[src/rtl/pipe_pkg.sv]
// Shared pipeline-register constants: default control width, the idle (NOP) control value
// and the bit layout of the control field, so every stage packs and unpacks it identically.
package pipe_pkg;

  localparam int PIPE_CTRL_W = 16;
  localparam logic [PIPE_CTRL_W-1:0] PIPE_CTRL_IDLE = '0;

  localparam int CTRL_REG_WRITE  = 0;
  localparam int CTRL_MEM_READ   = 1;
  localparam int CTRL_MEM_WRITE  = 2;
  localparam int CTRL_ALU_SRC_A  = 3;
  localparam int CTRL_ALU_SRC_B  = 4;
  localparam int CTRL_REG_DST    = 5;
  localparam int CTRL_MEM_TO_REG = 6;
  localparam int CTRL_SIGN       = 7;
  localparam int CTRL_IS_BRANCH  = 8;
  localparam int CTRL_ALU_OP_LSB = 9;
  localparam int CTRL_ALU_OP_W   = 4;

  typedef struct packed {
    logic [CTRL_ALU_OP_W-1:0] alu_op;
    logic                     is_branch;
    logic                     sign;
    logic                     mem_to_reg;
    logic                     reg_dst;
    logic                     alu_src_b;
    logic                     alu_src_a;
    logic                     mem_write;
    logic                     mem_read;
    logic                     reg_write;
  } ctrl_fields_t;

  function automatic logic [PIPE_CTRL_W-1:0] pack_ctrl(input ctrl_fields_t f);
    logic [PIPE_CTRL_W-1:0] c;
    c = PIPE_CTRL_IDLE;
    c[CTRL_REG_WRITE]  = f.reg_write;
    c[CTRL_MEM_READ]   = f.mem_read;
    c[CTRL_MEM_WRITE]  = f.mem_write;
    c[CTRL_ALU_SRC_A]  = f.alu_src_a;
    c[CTRL_ALU_SRC_B]  = f.alu_src_b;
    c[CTRL_REG_DST]    = f.reg_dst;
    c[CTRL_MEM_TO_REG] = f.mem_to_reg;
    c[CTRL_SIGN]       = f.sign;
    c[CTRL_IS_BRANCH]  = f.is_branch;
    c[CTRL_ALU_OP_LSB +: CTRL_ALU_OP_W] = f.alu_op;
    return c;
  endfunction

  function automatic ctrl_fields_t unpack_ctrl(input logic [PIPE_CTRL_W-1:0] c);
    ctrl_fields_t f;
    f.reg_write  = c[CTRL_REG_WRITE];
    f.mem_read   = c[CTRL_MEM_READ];
    f.mem_write  = c[CTRL_MEM_WRITE];
    f.alu_src_a  = c[CTRL_ALU_SRC_A];
    f.alu_src_b  = c[CTRL_ALU_SRC_B];
    f.reg_dst    = c[CTRL_REG_DST];
    f.mem_to_reg = c[CTRL_MEM_TO_REG];
    f.sign       = c[CTRL_SIGN];
    f.is_branch  = c[CTRL_IS_BRANCH];
    f.alu_op     = c[CTRL_ALU_OP_LSB +: CTRL_ALU_OP_W];
    return f;
  endfunction

  // True when the control word can change architectural state.
  function automatic logic ctrl_has_side_effect(input logic [PIPE_CTRL_W-1:0] c);
    return c[CTRL_REG_WRITE] | c[CTRL_MEM_WRITE] | c[CTRL_IS_BRANCH];
  endfunction

endpackage

[src/rtl/pipe_skid_slot.sv]
// One pipeline entry: a valid bit plus payload/control registers with load and drop.
// Control reads as CTRL_IDLE whenever the entry is invalid; dropping keeps the payload.
module pipe_skid_slot
  import pipe_pkg::*;
#(
  parameter int                DATA_W    = 64,
  parameter int                CTRL_W    = PIPE_CTRL_W,
  parameter logic [CTRL_W-1:0] CTRL_IDLE = '0
) (
  input  logic              clk,
  input  logic              rst_n,
  input  logic              load,
  input  logic              drop,
  input  logic [DATA_W-1:0] load_data,
  input  logic [CTRL_W-1:0] load_ctrl,
  output logic              valid,
  output logic [DATA_W-1:0] data,
  output logic [CTRL_W-1:0] ctrl
);

  logic              valid_q;
  logic [DATA_W-1:0] data_q;
  logic [CTRL_W-1:0] ctrl_q;

  // load wins over drop: a draining entry refilled in the same cycle stays valid
  always_ff @(posedge clk or negedge rst_n) begin
    if (!rst_n) begin
      valid_q <= 1'b0;
      data_q  <= '0;
      ctrl_q  <= CTRL_IDLE;
    end else if (load) begin
      valid_q <= 1'b1;
      data_q  <= load_data;
      ctrl_q  <= load_ctrl;
    end else if (drop) begin
      valid_q <= 1'b0;
    end
  end

  assign valid = valid_q;
  assign data  = data_q;
  assign ctrl  = valid_q ? ctrl_q : CTRL_IDLE;

endmodule

[src/rtl/pipe_stage_reg.sv]
// Pipeline stage register with valid/ready handshake, flush, bubble insertion and an
// optional skid entry that keeps in_ready free of any combinational path from out_ready.
module pipe_stage_reg
  import pipe_pkg::*;
#(
  parameter int                DATA_W    = 64,
  parameter int                CTRL_W    = PIPE_CTRL_W,
  parameter logic [CTRL_W-1:0] CTRL_IDLE = '0,
  parameter int                SKID      = 1
) (
  input  logic              clk,
  input  logic              rst_n,
  input  logic              in_valid,
  output logic              in_ready,
  input  logic [DATA_W-1:0] in_data,
  input  logic [CTRL_W-1:0] in_ctrl,
  output logic              out_valid,
  input  logic              out_ready,
  output logic [DATA_W-1:0] out_data,
  output logic [CTRL_W-1:0] out_ctrl,
  input  logic              flush,
  input  logic              bubble,
  output logic [1:0]        occ
);

  logic              xfer_in;
  logic              xfer_out;
  logic              main_valid;
  logic              main_load;
  logic              main_drop;
  logic [DATA_W-1:0] main_src_data;
  logic [CTRL_W-1:0] main_src_ctrl;
  logic              skid_valid;
  logic              skid_load;
  logic              skid_drop;
  logic [DATA_W-1:0] skid_data;
  logic [CTRL_W-1:0] skid_ctrl;

  assign in_ready = (SKID != 0) ? !skid_valid : (!main_valid || out_ready);
  assign xfer_in  = in_valid && in_ready && !bubble;
  assign xfer_out = main_valid && out_ready;

  // The skid entry is only ever filled behind a valid main entry, so it always drains first.
  assign main_load     = !flush && (!main_valid || xfer_out) && (skid_valid || xfer_in);
  assign main_drop     = flush || xfer_out;
  assign main_src_data = skid_valid ? skid_data : in_data;
  assign main_src_ctrl = skid_valid ? skid_ctrl : in_ctrl;

  pipe_skid_slot #(
    .DATA_W    (DATA_W),
    .CTRL_W    (CTRL_W),
    .CTRL_IDLE (CTRL_IDLE)
  ) u_main (
    .clk       (clk),
    .rst_n     (rst_n),
    .load      (main_load),
    .drop      (main_drop),
    .load_data (main_src_data),
    .load_ctrl (main_src_ctrl),
    .valid     (main_valid),
    .data      (out_data),
    .ctrl      (out_ctrl)
  );

  generate
    if (SKID != 0) begin : g_skid
      assign skid_load = !flush && xfer_in && main_valid && !xfer_out;
      assign skid_drop = flush || (skid_valid && xfer_out);

      pipe_skid_slot #(
        .DATA_W    (DATA_W),
        .CTRL_W    (CTRL_W),
        .CTRL_IDLE (CTRL_IDLE)
      ) u_skid (
        .clk       (clk),
        .rst_n     (rst_n),
        .load      (skid_load),
        .drop      (skid_drop),
        .load_data (in_data),
        .load_ctrl (in_ctrl),
        .valid     (skid_valid),
        .data      (skid_data),
        .ctrl      (skid_ctrl)
      );
    end else begin : g_no_skid
      assign skid_load  = 1'b0;
      assign skid_drop  = 1'b0;
      assign skid_valid = 1'b0;
      assign skid_data  = '0;
      assign skid_ctrl  = CTRL_IDLE;
    end
  endgenerate

  assign out_valid = main_valid;
  assign occ       = {1'b0, main_valid} + {1'b0, skid_valid};

endmodule

[config.mk]
export PLATFORM = asap7
export DESIGN_NAME = pipe_stage_reg
export DESIGN_NICKNAME = d
export VERILOG_FILES = /design/src/rtl/pipe_pkg.sv /design/src/rtl/pipe_skid_slot.sv /design/src/rtl/pipe_stage_reg.sv
export SDC_FILE = /design/constraint.sdc
export NUM_CORES = 1
export LEC_CHECK = 0
export ABC_AREA = 0
export BUFFER_PORTS_ARGS = -buffer_cell BUFx4_ASAP7_75t_R
export CAP_MARGIN = 20
export CORE_MARGIN = 1
export CORE_UTILIZATION = 60
export CORNER = BC
export DETAILED_ROUTE_END_ITERATION = 8
export GPL_TIMING_DRIVEN = 0
export PLACE_DENSITY_LB_ADDON = 0.15
export RECOVER_POWER = 100
export SETUP_SLACK_MARGIN = 2.0
export SLEW_MARGIN = 20
export SYNTH_ARGS = -nofsm -noshare
export SYNTH_HDL_FRONTEND = slang
export SYNTH_SLANG_ARGS = --single-unit
[constraint.sdc]
# times in ps, capacitances in fF
create_clock -name clk -period 429 [get_ports clk]
set_clock_uncertainty 10 [all_clocks]
set_input_delay 85.8 -clock clk [delete_from_list [all_inputs] [get_ports clk]]
set_output_delay 85.8 -clock clk [all_outputs]
set_load 5 [all_outputs]
==> results of run 1 <==
[metrics by stage]
step                utilization [%]  hold slack, ps  cells  setup WS, ps
finish                        78.42           26.43   1284         106.2
global route                  78.42           24.09   1284         97.85
CTS                           78.83           25.27   1284         103.3
detailed placement            75.47           38.92   1252         158.9
global placement              75.14           38.61   1250         161.5
floorplan                         -           39.74    979         189.5
[cell families (layout without fill, tap and decap cells)]
family / Yosys count / in the layout / share of synthesized area (%)
flip-flops: 162 / 162 / 53.05
AO/OA/AOI/OAI: 243 / 243 / 19.45
AND/OR/NAND/NOR: 263 / 263 / 20.05
XOR/XNOR: 1 / 1 / 0.1385
other: 1 / 162 / 0.03778
buffers and inverters: 148 / 351 / 7.280
[state kept, by name, summed over array words and instances (netlist names)]
| name | cells |
|---|---|
| u_main.valid | 1 |
| g_skid.u_skid.ctrl_q | 16 |
| u_main.data | 64 |
| g_skid.u_skid.data | 64 |
| g_skid.u_skid.valid | 1 |
| u_main.ctrl_q | 16 |
[critical path, cell delays in order, from the launching register on]
cell,delay [ps]
DFFASRHQNx1,51
BUFx2,33
BUFx2,36
NOR2x1,17
BUFx4,25
[per-layer routing]
layer | vias to the layer above | global-route usage [%] | part of all wire (%)
M1 | 3185 | - | -
M2 | 4669 | 29.05 | 32
M3 | 707 | 25.65 | 51
M4 | 119 | 4.436 | 13
M5 | 0 | 3.521 | 3.9
M6 | 0 | 0 | 0
M7 | - | 0 | 0
[synthesized netlist by cell type (all sizes together)]
cell and n:
DFFASRHQN 162, AO221 1, TIEHI 1, XOR2 1
OR2 1, OA21 82, AO21 160, AND5 1
NOR2 180, BUF 63, OR3 81, INV 85
[area by class of cell]
cell class,count,area (sq um)
Multi-Input combinational cell,507,45.71
Fill cell,946,41.07
Sequential cell,162,61.41
Clock buffer,20,4.068
Tie cell,162,7.086
Timing Repair Buffer,171,17.36
Buffer,63,4.636
Clock inverter,12,2.318
Inverter,85,3.718
Tap cell,102,2.974
[worst min path at each step]
stage | from | end | slack, ps | cells past startpoint
finish | flush | u_main.valid$_DFFE_PN0P_ | 26 | 2
global route | flush | u_main.valid$_DFFE_PN0P_ | 24 | 2
CTS | flush | u_main.valid$_DFFE_PN0P_ | 25 | 2
detailed placement | u_main.data[34]$_DFFE_PN0P_ | u_main.data[34]$_DFFE_PN0P_ | 39 | 2
global placement | u_main.data[11]$_DFFE_PN0P_ | u_main.data[11]$_DFFE_PN0P_ | 39 | 2
floorplan | u_main.ctrl_q[0]$_DFFE_PN0P_ | u_main.ctrl_q[0]$_DFFE_PN0P_ | 40 | 2
[power by group]
part / leakage [nW] / switching, mW / internal (mW) / total [mW]
logic: 48.1 / 0.296 / 0.305 / 0.601
clock network: 4.92 / 0.247 / 0.290 / 0.537
registers: 19.9 / 0.0990 / 0.733 / 0.832
total: 72.9 / 0.642 / 1.33 / 1.97
==> flow_metrics.py, run 1 <==
metrics = {
    "timing": {
        "fmax_mhz": 3098,
        "timing.final.crit_share_pct": 75.23,
        "worst_pin_slew_ps": 224.3,
        "tns_ps": 0,
        "fin_crit_ps": 322.8,
        "slew_headroom_pct": 29.91,
        "rsz0062_at_grt": "no",
        "setup_viol": 0,
        "timing.final.hold_violations": 0,
        "slew_viol_final": 0,
    },
    "worst_hold_path": {
        "hp-class": "in2reg",
    },
    "setup_path": {
        "timing.rr.end": "g_skid.u_skid.data[59]$_DFFE_PN0P_",
        "crit_end": "out_ctrl[14]",
        "cp_max_fo": 10,
        "rrSetupSlack_ps": 180,
        "cp_data_arrival_time_ps": 227,
        "startpoint_type": "flip-flop",
        "crit_path_start": "u_main.valid$_DFFE_PN0P_",
        "criticalPathCategory": "reg2out",
        "required_ps": 333,
        "rr_startpoint": "g_skid.u_skid.valid$_DFFE_PN0P_",
        "end_kind": "primary output",
        "reg2reg_depth": 6,
    },
    "final_layout": {
        "layout.nets": 1255,
        "final_common_cell": "NOR2x1",
        "drive_gt1_share_pct": 29.61,
        "area_growth_pct": 28.96,
        "final_area_sq_um": 149.3,
        "final_cell_mix": "180 x NOR2x1, 169 x BUFx4, 162 x DFFASRHQNx1, 162 x TIEHIx1, 160 x AO21x1",
        "antennaDiodeCount": 0,
    },
    "clock_network": {
        "numCtsBuffers": 17,
        "clockBufferDepth": 2,
        "post-cts-setup-buffers": 0,
        "clkSinkCount": 162,
        "cts_hold_buf": 0,
        "ctsResizeCount": 0,
        "cts.htree.levels": 4,
        "cts.clk_slew.worst_paths_ps": 14,
        "clk_latency_ps": 64,
        "cts_tree": "built",
        "cts-root-buf": "BUFx4",
    },
    "floorplan": {
        "die_area_sq_um": 252.5,
        "rows": 51,
        "die_y_um": 15.89,
        "core_area_sq_um": 190.4,
        "initial_core_util_pct": 60.81,
        "ioPinCount": 170,
        "die_w_um": 15.89,
    },
    "synth": {
        "synth_top_area_cell": "DFFASRHQNx1",
        "ys_types": 14,
        "ys_warn_count": 1,
        "synthesis.instances": 818,
        "synth_top_area_share_pct": 53.05,
        "ys_seq_elements": 162,
        "syn_avg_cell_area_sq_um": 0.1415,
        "yosysSeqAreaShare_pct": 53.05,
        "syn-cell-area_sq_um": 115.8,
        "synth_area_leaders": "DFFASRHQNx1 53%, NOR2x1 14%, AO21x1 12%",
    },
    "placement": {
        "dp.final_hpwl_um": 1851,
        "place_area_sq_um": 143.7,
        "gp_congestion": 0.5714,
        "portBuffers": 169,
    },
    "pwr": {
        "p_total_mw": 1.970,
        "max-vdd-ir-drop_mv": 4.705,
        "power_density_mw_per_mm2": 13200,
        "p_leak_nw": 72.86,
    },
    "detailed_routing": {
        "wl_m3_um": 1296,
        "wl_m2_um": 828,
        "postRouteAntennaNets": 0,
        "via_count": 8680,
        "via_per_inst": 6.760,
        "drt_iter0_markers": 222,
        "wl_m4_um": 338,
        "wl_per_cell_um": 1.997,
        "dr.pass1.iters": 4,
        "wl_um": 2564,
        "drc": 0,
    },
    "global_routing": {
        "grt_pass1_wl_um": 4088,
        "grt_pass1_vias": 8318,
        "grt_max_degree": 61,
        "overflow": 0,
        "grt_usage_pct": 12.70,
    },
    "run": {
        "max-cap-violations": 0,
    },
    "status": {
        "status": "complete, no violations",
    },
}
No activity file was read; power rests on OpenSTA's default activity.
==> run 2: changes to the inputs <==
--- a/config.mk
+++ b/config.mk
@@ -9,7 +9,7 @@
 export BUFFER_PORTS_ARGS = -buffer_cell BUFx4_ASAP7_75t_R
 export CAP_MARGIN = 20
 export CORE_MARGIN = 1
-export CORE_UTILIZATION = 60
+export CORE_UTILIZATION = 57
 export CORNER = BC
 export DETAILED_ROUTE_END_ITERATION = 8
 export GPL_TIMING_DRIVEN = 0
==> constraint.sdc (replaced) <==
# times in ps, capacitances in fF
create_clock -name clk -period 310 [get_ports clk]
set_clock_uncertainty 10 [all_clocks]
set_input_delay 62 -clock clk [delete_from_list [all_inputs] [get_ports clk]]
set_output_delay 62 -clock clk [all_outputs]
set_load 5 [all_outputs]
==> run 2 against run 1 <==
  * Register-to-register slack got worse by 110 ps
  * Non-clock buffer count rose by 2
  * Worst setup slack got worse by 93 ps
  * Hold slack got worse by 20 ps
  * Highest routed layer unchanged
  * Power rose by 34%
  * Sequential power rose by 38%
  * First-iteration DRC count rose by 14%
  * Via count fell by 1.2%
==> flow_metrics.py, run 2 (synthesis results as in run 1) <==
metrics = {
    "status": {
        "status": "complete, no violations",
    },
    "final_layout": {
        "area_growth_pct": 27.61,
        "drive_gt1_share_pct": 29.67,
        "multi_input_area_sq_um": 45.71,
        "final_area_sq_um": 147.7,
        "final_common_cell": "NOR2x1",
        "regArea_sq_um": 61.41,
        "antennaDiodeCount": 0,
        "fin_util_pct": 74.09,
        "fin_cells": 1287,
        "layout.nets": 1257,
        "fillCellCount": 1075,
        "final_cell_mix": "180 x NOR2x1, 169 x BUFx4, 162 x DFFASRHQNx1, 162 x TIEHIx1, 160 x AO21x1",
    },
    "pwr": {
        "p_total_mw": 2.635,
        "p_leak_nw": 72.18,
        "swShare_pct": 32.57,
        "max-vdd-ir-drop_mv": 6.058,
        "p_int_mw": 1.777,
        "seq_power_share_pct": 43.7,
        "p_clk_share_pct": 24.8,
        "p_sw_mw": 0.8581,
        "combPwrFrac_pct": 31.5,
        "power_density_mw_per_mm2": 17840,
    },
    "clock_network": {
        "clkSinkCount": 162,
        "clk_latency_ps": 62,
        "cts_tree": "built",
        "numCtsBuffers": 17,
        "cts.htree.levels": 4,
        "cts-root-buf": "BUFx4",
        "cts.clk_slew.worst_paths_ps": 15,
        "clockBufferDepth": 2,
    },
    "placement": {
        "portBuffers": 169,
        "dp.final_hpwl_um": 1841,
        "place_area_sq_um": 143.7,
        "post-place-ws_ps": 65.68,
        "placedCellCount": 1254,
        "gp_congestion": 0.5679,
    },
    "worst_hold_path": {
        "hp-class": "in2reg",
    },
    "floorplan": {
        "rows": 52,
        "ioPinCount": 170,
        "die_y_um": 16.25,
        "initial_core_util_pct": 58.06,
        "die_w_um": 16.25,
        "core_area_sq_um": 199.4,
        "die_area_sq_um": 264.1,
    },
    "global_routing": {
        "grt_pass1_wl_um": 3988,
        "grt_max_degree": 65,
        "grt_pass1_vias": 8086,
        "overflow": 0,
        "grt_usage_pct": 11.73,
    },
    "detailed_routing": {
        "wl_per_cell_um": 1.956,
        "via_count": 8578,
        "wl_um": 2517,
        "via_per_inst": 6.665,
        "drc": 0,
        "dr.pass1.iters": 4,
        "postRouteAntennaNets": 0,
        "drt_iter0_markers": 254,
    },
    "setup_path": {
        "startpoint_type": "flip-flop",
        "end_kind": "primary output",
        "cp_max_fo": 10,
        "required_ps": 238,
        "criticalPathCategory": "reg2out",
        "cp_data_arrival_time_ps": 225,
    },
    "timing": {
        "fmax_mhz": 3365,
        "fin_ws_ps": 12.80,
        "setup_viol": 0,
        "timing.final.crit_share_pct": 95.87,
        "timing.final.hold_violations": 0,
        "worst_pin_slew_ps": 247.2,
        "rsz0062_at_grt": "no",
        "timing.hold.ws_ps": 6.694,
        "slew_headroom_pct": 22.74,
        "tns_ps": 0,
        "fin_crit_ps": 297.2,
        "slew_viol_final": 0,
    },
    "run": {
        "max-cap-violations": 0,
    },
}
-- run 2: routing by layer --
layer / up-vias / share of wire [%] / wire [um] / GRT usage [%]
M7: - / 0 / 0 / 0
M4: 111 / 13 / 330 / 4.524
M3: 647 / 48 / 1211 / 23.00
M6: 0 / 0 / 0 / 0
M5: 0 / 4.2 / 105 / 3.600
M2: 4632 / 35 / 870 / 26.84
M1: 3188 / - / - / -
-- run 2: path summary, 6_finish.rpt --
| path | from | to | slack (ps) | cells after the start |
|---|---|---|---|---|
| max | u_main.valid$_DFFE_PN0P_ | out_ctrl[7] | 13 | 4 |
| min | in_data[45] | g_skid.u_skid.data[45]$_DFFE_PN0P_ | 7 | 2 |
| max reg2reg | g_skid.u_skid.valid$_DFFE_PN0P_ | g_skid.u_skid.data[35]$_DFFE_PN0P_ | 65 | 5 |
| max in group asynchronous | rst_n | g_skid.u_skid.data[62]$_DFFE_PN0P_ | 117 | 3 |
| min reg2reg | u_main.data[31]$_DFFE_PN0P_ | u_main.data[31]$_DFFE_PN0P_ | 39 | 2 |
| min in group asynchronous | rst_n | g_skid.u_skid.data[11]$_DFFE_PN0P_ | 19 | 2 |
-- run 2: repair_timing --
| action | 4_1_cts | 5_1_grt |
|---|---|---|
| setup buffers | 0 | 0 |
| resized for setup | 0 | 0 |
| hold buffers | 0 | 2 |
| endpoints found under the hold margin | 0 | 2 |
-- run 2: power by group through the flow --
stage                     Clock (mW)  Sequential, mW  Combinational, mW
after floorplan                    0            1.15              0.579
after global placement             0            1.16              0.818
after detailed placement           0            1.16              0.830
after CTS                      0.658            1.15              0.833
after global routing           0.680            1.16              0.861
final                          0.654            1.15              0.830
-- run 2: layout make-up --
class | instances | share of cell area (%)
sequential | 162 | 41.57
multi-input combinational | 507 | 30.94
timing repair buffer | 173 | 11.85
tie | 162 | 4.797
buffer | 63 | 3.168
inverter | 85 | 2.517
clock buffer | 20 | 2.428
tap | 104 | 2.053
clock inverter | 11 | 0.6711
-- run 2: worst max-delay path: stages, from the launching register on --
cell and delay [ps]:
DFFASRHQNx1 50, BUFx2 34, BUFx2 36, NOR2x1 15, BUFx4 25
==> run 3: changes to the inputs <==
--- a/config.mk
+++ b/config.mk
@@ -9,8 +9,9 @@
 export BUFFER_PORTS_ARGS = -buffer_cell BUFx4_ASAP7_75t_R
 export CAP_MARGIN = 20
 export CORE_MARGIN = 1
-export CORE_UTILIZATION = 57
+export CORE_UTILIZATION = 58
 export CORNER = BC
+export CTS_BUF_LIST = BUFx8_ASAP7_75t_R
 export DETAILED_ROUTE_END_ITERATION = 8
 export GPL_TIMING_DRIVEN = 0
 export PLACE_DENSITY_LB_ADDON = 0.15
==> run 3 against run 2 <==
  * First-iteration DRC count decreased by 4.7%
  * Die area decreased by 1.5%
  * Hold slack improved by 10 ps
  * Sequential cell count unchanged
  * Global-route usage about the same
  * Utilization increased by 0.41 points
  * Non-clock buffer count decreased by 2
  * Sequential share of layout area increased by 0.091 points
  * Critical path depth unchanged
  * Clock-buffer cell count unchanged
  * Critical path type unchanged
==> flow_metrics.py, run 3 (synthesis results as in run 1) <==
metrics = {
    "floorplan": {
        "die_w_um": 16.13,
        "die_area_sq_um": 260.1,
        "ioPinCount": 170,
        "rows": 52,
        "die_y_um": 16.13,
        "core_area_sq_um": 197.9,
        "initial_core_util_pct": 58.50,
    },
    "setup_path": {
        "crit_path_start": "u_main.valid$_DFFE_PN0P_",
        "criticalPathCategory": "reg2out",
        "cp_cell_sequence": "BUFx2 > BUFx2 > NOR2x1 > BUFx4",
        "startpoint_type": "flip-flop",
        "cp_data_arrival_time_ps": 213,
        "max_stage_delay_ps": 51,
        "crit_top_cell": "BUFx2",
        "end_kind": "primary output",
        "cp_top_family": "buffers and inverters",
        "crit_buf_inv": 3,
        "required_ps": 238,
        "cp_max_fo": 10,
        "critPathSlowestCell": "DFFASRHQNx1",
        "rr_startpoint": "g_skid.u_skid.valid$_DFFE_PN0P_",
    },
    "timing": {
        "tns_ps": 0,
        "setup_viol": 0,
        "fin_crit_ps": 284.5,
        "slew_viol_final": 0,
        "rsz0062_at_grt": "no",
        "fmax_mhz": 3514,
        "timing.final.crit_share_pct": 91.79,
        "fin_ws_ps": 25.46,
        "worst_pin_slew_ps": 233.5,
        "timing.hold.ws_ps": 16.70,
        "timing.final.hold_violations": 0,
        "slew_headroom_pct": 27.04,
    },
    "detailed_routing": {
        "wl_um": 2508,
        "via_per_inst": 6.697,
        "dr.pass1.iters": 4,
        "drt_iter0_markers": 242,
        "drc": 0,
        "via_count": 8606,
        "postRouteAntennaNets": 0,
        "wl_per_cell_um": 1.952,
    },
    "placement": {
        "placedCellCount": 1254,
        "post-place-ws_ps": 67.93,
        "dp.final_hpwl_um": 1810,
        "gp_congestion": 0.5592,
        "portBuffers": 169,
    },
    "pwr": {
        "combPwrFrac_pct": 32.0,
        "swShare_pct": 32.47,
        "p_clk_share_pct": 23.6,
        "p_leak_nw": 71.68,
        "max-vdd-ir-drop_mv": 5.585,
        "power_density_mw_per_mm2": 17560,
        "seq_power_share_pct": 44.4,
        "p_sw_mw": 0.8404,
        "p_int_mw": 1.748,
        "p_total_mw": 2.588,
    },
    "clock_network": {
        "ctsResizeCount": 0,
        "post-cts-setup-buffers": 0,
        "cts_tree": "built",
        "cts-root-buf": "BUFx8",
        "numCtsBuffers": 17,
        "clk_latency_ps": 49,
        "clockBufferDepth": 2,
        "cts.htree.levels": 4,
        "clkSinkCount": 162,
        "cts_hold_buf": 0,
        "cts.clk_slew.worst_paths_ps": 15,
    },
    "global_routing": {
        "overflow": 0,
        "grt_pass1_vias": 7857,
        "grt_usage_pct": 11.72,
        "grt_max_degree": 62,
        "grt_pass1_wl_um": 3954,
    },
    "final_layout": {
        "area_growth_pct": 27.33,
        "final_cell_mix": "180 x NOR2x1, 168 x BUFx4, 162 x DFFASRHQNx1, 162 x TIEHIx1, 160 x AO21x1",
        "antennaDiodeCount": 0,
        "fin_cells": 1285,
        "drive_gt1_share_pct": 29.55,
        "final_common_cell": "NOR2x1",
        "layout.nets": 1255,
    },
    "worst_hold_path": {
        "min-delay-start": "flush",
        "hp-class": "in2reg",
    },
    "run": {
        "max-cap-violations": 0,
    },
    "status": {
        "status": "complete, no violations",
    },
}
[run 3: metal layers]
layer / vias to the layer above / wire [um] / global-route usage, %
M3: 678 / 1212 / 23.14
M1: 3184 / - / -
M4: 113 / 326 / 4.380
M6: 0 / 0 / 0
M2: 4629 / 866 / 26.97
M7: - / 0 / 0
M5: 2 / 104 / 3.365
[run 3: path summary, 6_finish.rpt]
kind	to	slack, ps	cells after the start
worst max-delay path	out_ctrl[0]	25	4
worst min-delay path	u_main.valid$_DFFE_PN0P_	17	2
worst max register to register	g_skid.u_skid.ctrl_q[0]$_DFFE_PN0P_	63	6
worst min register to register	u_main.data[60]$_DFFE_PN0P_	39	2
max in group asynchronous	u_main.data[38]$_DFFE_PN0P_	27	3
min in group asynchronous	u_main.ctrl_q[1]$_DFFE_PN0P_	30	1
[run 3: power groups by stage]
stage / Combinational [mW] / Clock (mW) / Sequential, mW
final: 0.828 / 0.610 / 1.15
after global routing: 0.859 / 0.637 / 1.16
after CTS: 0.832 / 0.613 / 1.15
after detailed placement: 0.827 / 0 / 1.16
after global placement: 0.818 / 0 / 1.16
after floorplan: 0.579 / 0 / 1.15
[run 3: per-stage QoR]
stage / utilization (%) / cell area [sq um]
after detailed placement: 72.63 / 143.7
final: 74.49 / 147.4
after CTS: 74.88 / 148.2
after floorplan: - / 122.8
after global routing: 74.49 / 147.4
after global placement: 72.31 / 143.1
[run 3: cell type report]
type                            instances  area (sq um)
Buffer                                 63         4.636
Clock buffer                           20         3.499
Clock inverter                         11        0.9477
Fill cell                            1063         50.48
Inverter                               85         3.718
Multi-Input combinational cell        507         45.71
Sequential cell                       162         61.41
Tap cell                              104         3.033
Tie cell                              162         7.086
Timing Repair Buffer                  171         17.36
[run 3: worst register-to-register path: cells and delay by family (launching register included)]
family	cells	stage delay [ps]
buffers and inverters	3	100
AND/OR/NAND/NOR	2	67
flip-flops	1	48
AO/OA/AOI/OAI	1	18
